==> config.mk <==
export PLATFORM = ihp-sg13g2
export DESIGN_NAME = pipe_stage_skid
export DESIGN_NICKNAME = d
export VERILOG_FILES = /design/src/rtl/cpu_pipe_pkg.sv /design/src/rtl/pipe_stage_skid.sv
export SDC_FILE = /design/constraint.sdc
export NUM_CORES = 1
export LEC_CHECK = 0
export BUFFER_PORTS_ARGS = -buffer_cell sg13g2_buf_2
export CAP_MARGIN = 20
export CORE_MARGIN = 24
export CORE_UTILIZATION = 45
export CTS_BUF_LIST = sg13g2_buf_4 sg13g2_buf_8
export DETAILED_ROUTE_END_ITERATION = 12
export PLACE_DENSITY = 0.78
export SLEW_MARGIN = 20
export SYNTH_ARGS = -nofsm -noshare
export SYNTH_HDL_FRONTEND = slang
export SYNTH_SLANG_ARGS = --single-unit
export TNS_END_PERCENT = 10
==> constraint.sdc <==
create_clock -name sysclk -period 1.3 [get_ports sysclk]
set_clock_uncertainty 0.05 [all_clocks]
set_input_delay 0.13 -clock sysclk [delete_from_list [all_inputs] [get_ports sysclk]]
set_output_delay 0.13 -clock sysclk [all_outputs]
set_load 0.02 [all_outputs]
==> src/rtl/cpu_pipe_pkg.sv <==
// Shared definitions for the CPU pipeline stage registers: the skid-buffer
// state encoding, the control-bundle widths of each stage boundary and the
// bubble (NOP) control value.
package cpu_pipe_pkg;

    typedef enum logic [1:0] {
        ST_EMPTY = 2'd0,
        ST_ONE   = 2'd1,
        ST_FULL  = 2'd2
    } pipe_state_t;

    localparam int ID_EX_CTRL_W  = 16;
    localparam int EX_MEM_CTRL_W = 5;
    localparam int MEM_WB_CTRL_W = 3;

    // Widest control bundle of a NOP; stages cast it down to their own width.
    localparam logic [ID_EX_CTRL_W-1:0] NOP_CTRL = '0;

    // Number of beats held by a stage in a given state.
    function automatic logic [1:0] occupancy_of(input pipe_state_t s);
        logic [1:0] occ;
        occ = 2'd0;
        case (s)
            ST_EMPTY: occ = 2'd0;
            ST_ONE:   occ = 2'd1;
            ST_FULL:  occ = 2'd2;
            default:  occ = 2'd0;
        endcase
        return occ;
    endfunction

endpackage : cpu_pipe_pkg

==> src/rtl/pipe_stage_skid.sv <==
// Pipeline stage register with a 2-entry skid buffer.
// The main register drives the stage outputs; the skid register catches the
// one beat that can arrive while the downstream stalls. That lets in_ready be
// a flop, which cuts the stall path at every stage boundary. A synchronous
// flush turns the stage into a bubble with NOP control bits.
module pipe_stage_skid
    import cpu_pipe_pkg::*;
#(
    parameter int CTRL_W   = 16,
    parameter int DATA_W   = 32,
    parameter bit CLR_DATA = 1'b0
) (
    input  logic              sysclk,
    input  logic              reset,
    input  logic              flush,
    input  logic              in_valid,
    output logic              in_ready,
    input  logic [CTRL_W-1:0] in_ctrl,
    input  logic [DATA_W-1:0] in_data,
    output logic              out_valid,
    input  logic              out_ready,
    output logic [CTRL_W-1:0] out_ctrl,
    output logic [DATA_W-1:0] out_data,
    output logic [1:0]        occupancy
);

    localparam logic [CTRL_W-1:0] STAGE_NOP = CTRL_W'(NOP_CTRL);

    pipe_state_t       state_q;
    pipe_state_t       state_nxt;
    logic              in_ready_q;
    logic [CTRL_W-1:0] main_ctrl_q;
    logic [CTRL_W-1:0] skid_ctrl_q;
    logic [DATA_W-1:0] main_data_q;
    logic [DATA_W-1:0] skid_data_q;

    logic in_fire;
    logic out_fire;
    logic load_main_in;
    logic load_main_skid;
    logic load_skid;

    assign in_fire  = in_valid & in_ready_q;
    assign out_fire = out_valid & out_ready;

    // Next-state and register-load decode; flush overrides every other event
    // and drops whatever beat is arriving in the same cycle.
    always_comb begin
        state_nxt      = state_q;
        load_main_in   = 1'b0;
        load_main_skid = 1'b0;
        load_skid      = 1'b0;
        if (flush) begin
            state_nxt = ST_EMPTY;
        end else begin
            case (state_q)
                ST_EMPTY: begin
                    if (in_fire) begin
                        state_nxt    = ST_ONE;
                        load_main_in = 1'b1;
                    end
                end
                ST_ONE: begin
                    if (in_fire && out_fire) begin
                        state_nxt    = ST_ONE;
                        load_main_in = 1'b1;
                    end else if (in_fire) begin
                        state_nxt = ST_FULL;
                        load_skid = 1'b1;
                    end else if (out_fire) begin
                        state_nxt = ST_EMPTY;
                    end
                end
                ST_FULL: begin
                    if (out_fire) begin
                        state_nxt      = ST_ONE;
                        load_main_skid = 1'b1;
                    end
                end
                default: begin
                    state_nxt = ST_EMPTY;
                end
            endcase
        end
    end

    // State, registered in_ready and the control registers, which always
    // clear to NOP on reset and flush so a bubble never carries stale controls.
    always_ff @(posedge sysclk or negedge reset) begin
        if (!reset) begin
            state_q     <= ST_EMPTY;
            in_ready_q  <= 1'b1;
            main_ctrl_q <= STAGE_NOP;
            skid_ctrl_q <= STAGE_NOP;
        end else begin
            state_q    <= state_nxt;
            in_ready_q <= (state_nxt != ST_FULL);
            if (flush) begin
                main_ctrl_q <= STAGE_NOP;
                skid_ctrl_q <= STAGE_NOP;
            end else begin
                if (load_main_in) begin
                    main_ctrl_q <= in_ctrl;
                end else if (load_main_skid) begin
                    main_ctrl_q <= skid_ctrl_q;
                end
                if (load_skid) begin
                    skid_ctrl_q <= in_ctrl;
                end
            end
        end
    end

    generate
        if (CLR_DATA) begin : g_clr_data
            // Data registers that also clear on reset and flush.
            always_ff @(posedge sysclk or negedge reset) begin
                if (!reset) begin
                    main_data_q <= '0;
                    skid_data_q <= '0;
                end else if (flush) begin
                    main_data_q <= '0;
                    skid_data_q <= '0;
                end else begin
                    if (load_main_in) begin
                        main_data_q <= in_data;
                    end else if (load_main_skid) begin
                        main_data_q <= skid_data_q;
                    end
                    if (load_skid) begin
                        skid_data_q <= in_data;
                    end
                end
            end
        end else begin : g_keep_data
            // Data registers without reset: contents are only meaningful
            // while out_valid is high, so they are left free of reset wiring.
            always_ff @(posedge sysclk) begin
                if (load_main_in) begin
                    main_data_q <= in_data;
                end else if (load_main_skid) begin
                    main_data_q <= skid_data_q;
                end
                if (load_skid) begin
                    skid_data_q <= in_data;
                end
            end
        end
    endgenerate

    assign in_ready  = in_ready_q;
    assign out_valid = (state_q != ST_EMPTY);
    assign out_ctrl  = out_valid ? main_ctrl_q : STAGE_NOP;
    assign out_data  = main_data_q;
    assign occupancy = occupancy_of(state_q);

endmodule : pipe_stage_skid

; ---- Word-level counts from Yosys, hierarchy flattened
; Index checks and enable logic that the tools add are counted.
[totals]
wordCells = 43
ff_bits = 99
memories = 0
input_bits = 53
mem_bits_ro = 0
latchBits = 0
out_inout_bits = 52
mem_bits_rw = 0
[op_classes]
bitwise = 2
n_mul = 0
div = 0
muxes = 26
n_eq_ne = 3
shifts = 0
n_addsub = 0
n_reduce_logical = 6
n_lt_le_gt_ge = 0
[ops]
columns = cell, count
row1 = $mux W16, 6
row2 = $mux W32, 2
row3 = $mux W2, 6
row4 = $mux W1, 9
row5 = $pmux W2 S3, 1
row6 = $reduce_bool A2 Y1, 3
row7 = $pmux W2 S2, 1
row8 = $reduce_bool A3 Y1, 1
row9 = $and A1 B1 Y1, 2
row10 = $eq A2 B1 Y1 const B, 1
row11 = $eq A2 B2 Y1 const B, 1
row12 = $logic_not A2 Y1, 1
row13 = $ne A2 B2 Y1 const B, 1
row14 = $pmux W1 S2, 1
row15 = $logic_and A1 B1 Y1, 1

; ---- Longest topological paths before layout
[logic_depth]
depth_word = 8
mapped_depth = 8
mapped_depth_nobuf = 4

; ---- Worst setup path before layout
; OpenSTA, ideal clock, no wires.
[synth_timing]
kind = register to register
startpoint = register state_q[0]
endpoint = register skid_data_q[28]
path_slack_ps = 212
required_ps = 1128
path_stages_with_launch = 6
period_less_slack_ps = 1088
setup_ps = 122
path_buffers = 2
t_arrival_ps = 917
path_cell_list = dfrbpq_1 -> nor2b_2 -> and3_1 -> buf_2 -> buf_2 -> mux2_1
[synth_via]
elab_chain_cells = 6
word_cells_on_any_way = 7
cone_classes = 1 x eq/ne / 3 x mux / 1 x bitwise / 2 x reduce/logical
[synth_rtl]
columns = element, line_no
row1 = start: declaration, pipe_stage_skid.sv:29  ; pipe_state_t state_q;
row2 = start signal: assignment, pipe_stage_skid.sv:96  ; state_q <= state_nxt;
row3 = $reduce_bool A2 Y1, pipe_stage_skid.sv:152  ; assign out_valid = (state_q != ST_EMPTY);
row4 = $and A1 B1 Y1, pipe_stage_skid.sv:44  ; assign out_fire = out_valid & out_ready;
row5 = $logic_and A1 B1 Y1, pipe_stage_skid.sv:64  ; if (in_fire && out_fire) begin
row6 = $mux W1, pipe_stage_skid.sv:64
row7 = $mux W1 (*), pipe_stage_skid.sv:56  ; case (state_q)
row8 = $mux W1 (*), pipe_stage_skid.sv:53  ; if (flush) begin
row9 = end signal: assignment, pipe_stage_skid.sv:145  ; skid_data_q <= in_data;
row10 = end: declaration, pipe_stage_skid.sv:35  ; logic [DATA_W-1:0] skid_data_q;
; Every way passes the cells marked *; elsewhere a longest branch is shown, timed or not.
; A chain may end at the register's enable or synchronous reset.

; ---- Final worst setup path
[layout_timing]
startpoint = input out_ready
endpoint = register main_data_q[11] (netlist: out_data[11])
[layout_via]
elab_chain_cells = 6
word_cells_on_any_way = 10
cone_classes = 7 x mux / 1 x bitwise / 2 x reduce/logical
[layout_rtl]
columns = element, line_no
row1 = start: declaration, pipe_stage_skid.sv:21  ; input logic out_ready,
row2 = $and A1 B1 Y1 (*), pipe_stage_skid.sv:44
row3 = $logic_and A1 B1 Y1, pipe_stage_skid.sv:64
row4 = $mux W1, pipe_stage_skid.sv:64
row5 = $pmux W1 S2, pipe_stage_skid.sv:56
row6 = $mux W1, pipe_stage_skid.sv:53
row7 = $mux W32 or $reduce_bool A2 Y1 (tied branches), n/a
row8 = end signal: assignment, pipe_stage_skid.sv:140  ; main_data_q <= in_data;
row9 = end signal: assignment, pipe_stage_skid.sv:142  ; main_data_q <= skid_data_q;
row10 = end: declaration, pipe_stage_skid.sv:34  ; logic [DATA_W-1:0] main_data_q;
; Marked as above.

==> results.cfg <==
[synthesis]
netlist_area_sq_mm = 0.00818
synth-warning-count = 1
part_of_the_yosys_area_used_for_sequential_elements_pct = 59.3
main_combinational_cell_family_by_area_after_synthesis = compound AO/OA/AOI/OAI gates
post_synth_xor_area_fraction_pct = 0.177
netlist-cell-type-count = 26
synth.most_common_cell = dfrbpq_1
synth.largest_area_cell = dfrbpq_1
avgSynthCellArea_sq_um = 19.1
synthSimpleGateAreaFrac_pct = 11.9
synth.mux.area_fraction_pct = 7.10
compound_cell_area_share_of_the_yosys_netlist_pct = 13.7
netlist_instances = 429
post_synth_most_frequent_cells = 99 x dfrbpq_1, 47 x a22oi_1, 35 x inv_1, 34 x o21ai_1
most_frequently_used_flop_master_after_synthesis = dfrbpq_1
synth-seq-cells = 99
netlist.area_leader.share_pct = 59.3
synth_top_cells_by_area = dfrbpq_1 59%, mux2_1 7.1%, a22oi_1 6.2%

[finish]
layout.cells.non_filler = 702
count_of_antenna_diodes_in_the_layout = 0
post-route-cell-area_sq_mm = 0.0110
layout-drive-gt1-share_pct = 20.5
finish.net_count = 744
area.growth.synth_to_final_pct = 34.1
final_core_utilization_pct = 61.7

[worst_hold_path]
whs_path_cells = 4
hold_path.class = in -> reg
timing.hold.worst_endpoint = main_ctrl_q[14]
hp-start = flush

[power_and_ir_drop]
cellLeakagePower_nw = 500
power.total_mw = 7.67
cellPowerDensity_mw_per_mm2 = 699
power.ir.vdd_worst_mv = 21.4

[sta]
unrepaired_setup_endpoints_after_global_routing = true
totalNegativeSetupSlack_ns = 0
worstMarginPinSlew_ns = 0.246
post_route_clock_period_utilization_pct = 93.5
slew_headroom_pct = 90.2
max_clock_freq_mhz = 823
finalHoldViolations = 0
post-route-min-period_ns = 1.22
timing.final.setup_violations = 0
fanout_violations = 1
maxSlewViolCount = 0

[route]
drc_errors = 0
ant_nets = 0
detail_route.iter0.violations = 172
routed-via-count = 3766
dr.pass1.iters = 4
drt_via_density = 5.36
wl_per_cell_um = 25.1
routed_wl_mm = 17.6

[placement]
placedCellCount = 617
placed_cell_area_sq_mm = 0.00964
io_buffers = 104
dp.final_hpwl_mm = 13.6
globalplace.congestion = 0.551

[setup_path]
setup.worst_path.class = in -> reg
worst-r2r-cell-count = 6
worst_ep_required_time_ns = 1.45
end_kind = flop
timing.rr.end = skid_ctrl_q[14]
crit_chain = dlygate4sd3_1 > buf_2 > nand2b_2 > and3_1 > o21ai_1 > buf_8 > buf_1 > a22oi_1
reg2reg_setup_slack_ns = 0.08
crit_fanout = 8
cp_slowest_stage_delay_ns = 0.37
cp-start-kind = input pin
critPathSlowestCell = dlygate4sd3_1
worst_ep_arrival_time_ns = 1.37
critical_path.reg2reg.startpoint = state_q[0]

[cts]
cts_num_sinks = 99
skew_pair_late_insertion_delay_ns = 0.33
cts_made_buffers = 17
root_buf_cell = buf_4
cts.reportedPaths.clkPinSlew_ns = 0.04
h-tree-depth = 4
clock_path_buffers = 2
tritoncts_clock_tree = done

[grt]
number_of_antenna_violations_at_the_first_check_in_global_routing = 0
grt_overflow = 0
first_global_vias = 4061
maximum_number_of_pins_on_one_net_before_global_route_repair = 17
first_pass_grt_wire_length_mm = 27.6
grtUsageTotal_pct = 7.19

[floorplan]
chipHeight_um = 183
well_tap_count = 0
floorplan.initialDensity_pct = 46.0
dieWidth_um = 183
coreArea_sq_mm = 0.0178
floorplan.io_pins = 105
die_area_sq_mm = 0.0334
rows = 35

[run]
max_cap_violations = 0

[status]
failed_checks = max-fanout violations
status = complete, but fails checks
==> metal layers <==
layer	vias to the layer above	wire (um)	part of all wire [%]	track usage [%]
Metal3	54	7600	43	11.2
Metal4	0	331	1.9	0.121
Metal2	1691	9710	55	18.3
Metal5	-	0	0	0
Metal1	2021	-	-	-
==> per-stage QoR <==
stage | worst slack [ns] | hold WS [ns]
3_3_place_gp | 0.162 | 0.226
2_1_floorplan | 0.212 | 0.177
6_report | 0.0849 | 0.0458
4_1_cts | 0.0282 | 0.0537
3_5_place_dp | 0.113 | 0.239
5_1_grt | -0.0235 | 0.0451
==> placed cells by master (no fill, tap or decap), drive strengths merged <==
cell	count
nand3b	1
nand2	32
xnor2	1
dfrbpq	99
buf	182
nor3	2
a22oi	47
nand2b	1
a21o	1
and3	2
a21oi	32
o21ai	34
or2	32
dlygate4sd3	50
nor2	4
and2	1
nor2b	19
nand3	17
inv	49
mux2	32
tiehi	64
==> sequential cells by signal, summed over array words and instances (netlist names) <==
name and flops:
skid_ctrl_q 16, skid_data_q 32, in_ready 1, main_ctrl_q 16, out_data 32, state_q 2
==> worst max-delay path, delay by kind of cell <==
| family | cells | cell delay [ns] |
|---|---|---|
| compound gates | 2 | 0.24 |
| buf+inv | 4 | 0.75 |
| simple gates | 2 | 0.25 |
==> worst max-delay path by stage <==
| stage | to | cells past startpoint | startpoint | slack (ns) |
|---|---|---|---|---|
| 2_1_floorplan | skid_data_q[28] | 5 | state_q[0] | 0.21 |
| 3_3_place_gp | out_data[29] | 7 | out_ready | 0.16 |
| 3_5_place_dp | skid_data_q[29] | 5 | state_q[0] | 0.11 |
| 4_1_cts | out_ctrl[14] | 4 | state_q[0] | 0.03 |
| 5_1_grt | out_ctrl[14] | 4 | state_q[0] | -0.02 |
| 6_report | out_data[11] | 8 | out_ready | 0.08 |
==> area by class of cell <==
cell class,instances,area [sq um]
fillers,905,6810
flip-flops and latches,99,4850
multi-input cells,258,2690
repair buffers,215,2300
tie cells,64,464
clock buffers,17,392
inverters,36,198
clock inverters,13,70.8
==> kinds of logic after synthesis <==
group | count (synthesis)
AO/OA/AOI/OAI | 114
XOR/XNOR | 1
buffers and inverters | 71
flip-flops | 99
multiplexers | 32
other | 1
AND/OR/NAND/NOR | 111
==> power breakdown <==
part           switching (mW)  total, mW  internal (mW)
Clock                   0.766       1.72          0.958
Sequential              0.162       4.92           4.76
Combinational           0.505       1.02          0.520
Total                    1.43       7.67           6.24
==> timing repair <==
action	4_1_cts	5_1_grt
endpoints found under the setup margin	11	16
resized for setup	2	5
setup buffers	0	5
endpoints found under the hold margin	94	0
pin swaps	0	1
hold buffers	50	0
(Power assumes the default switching activity.)
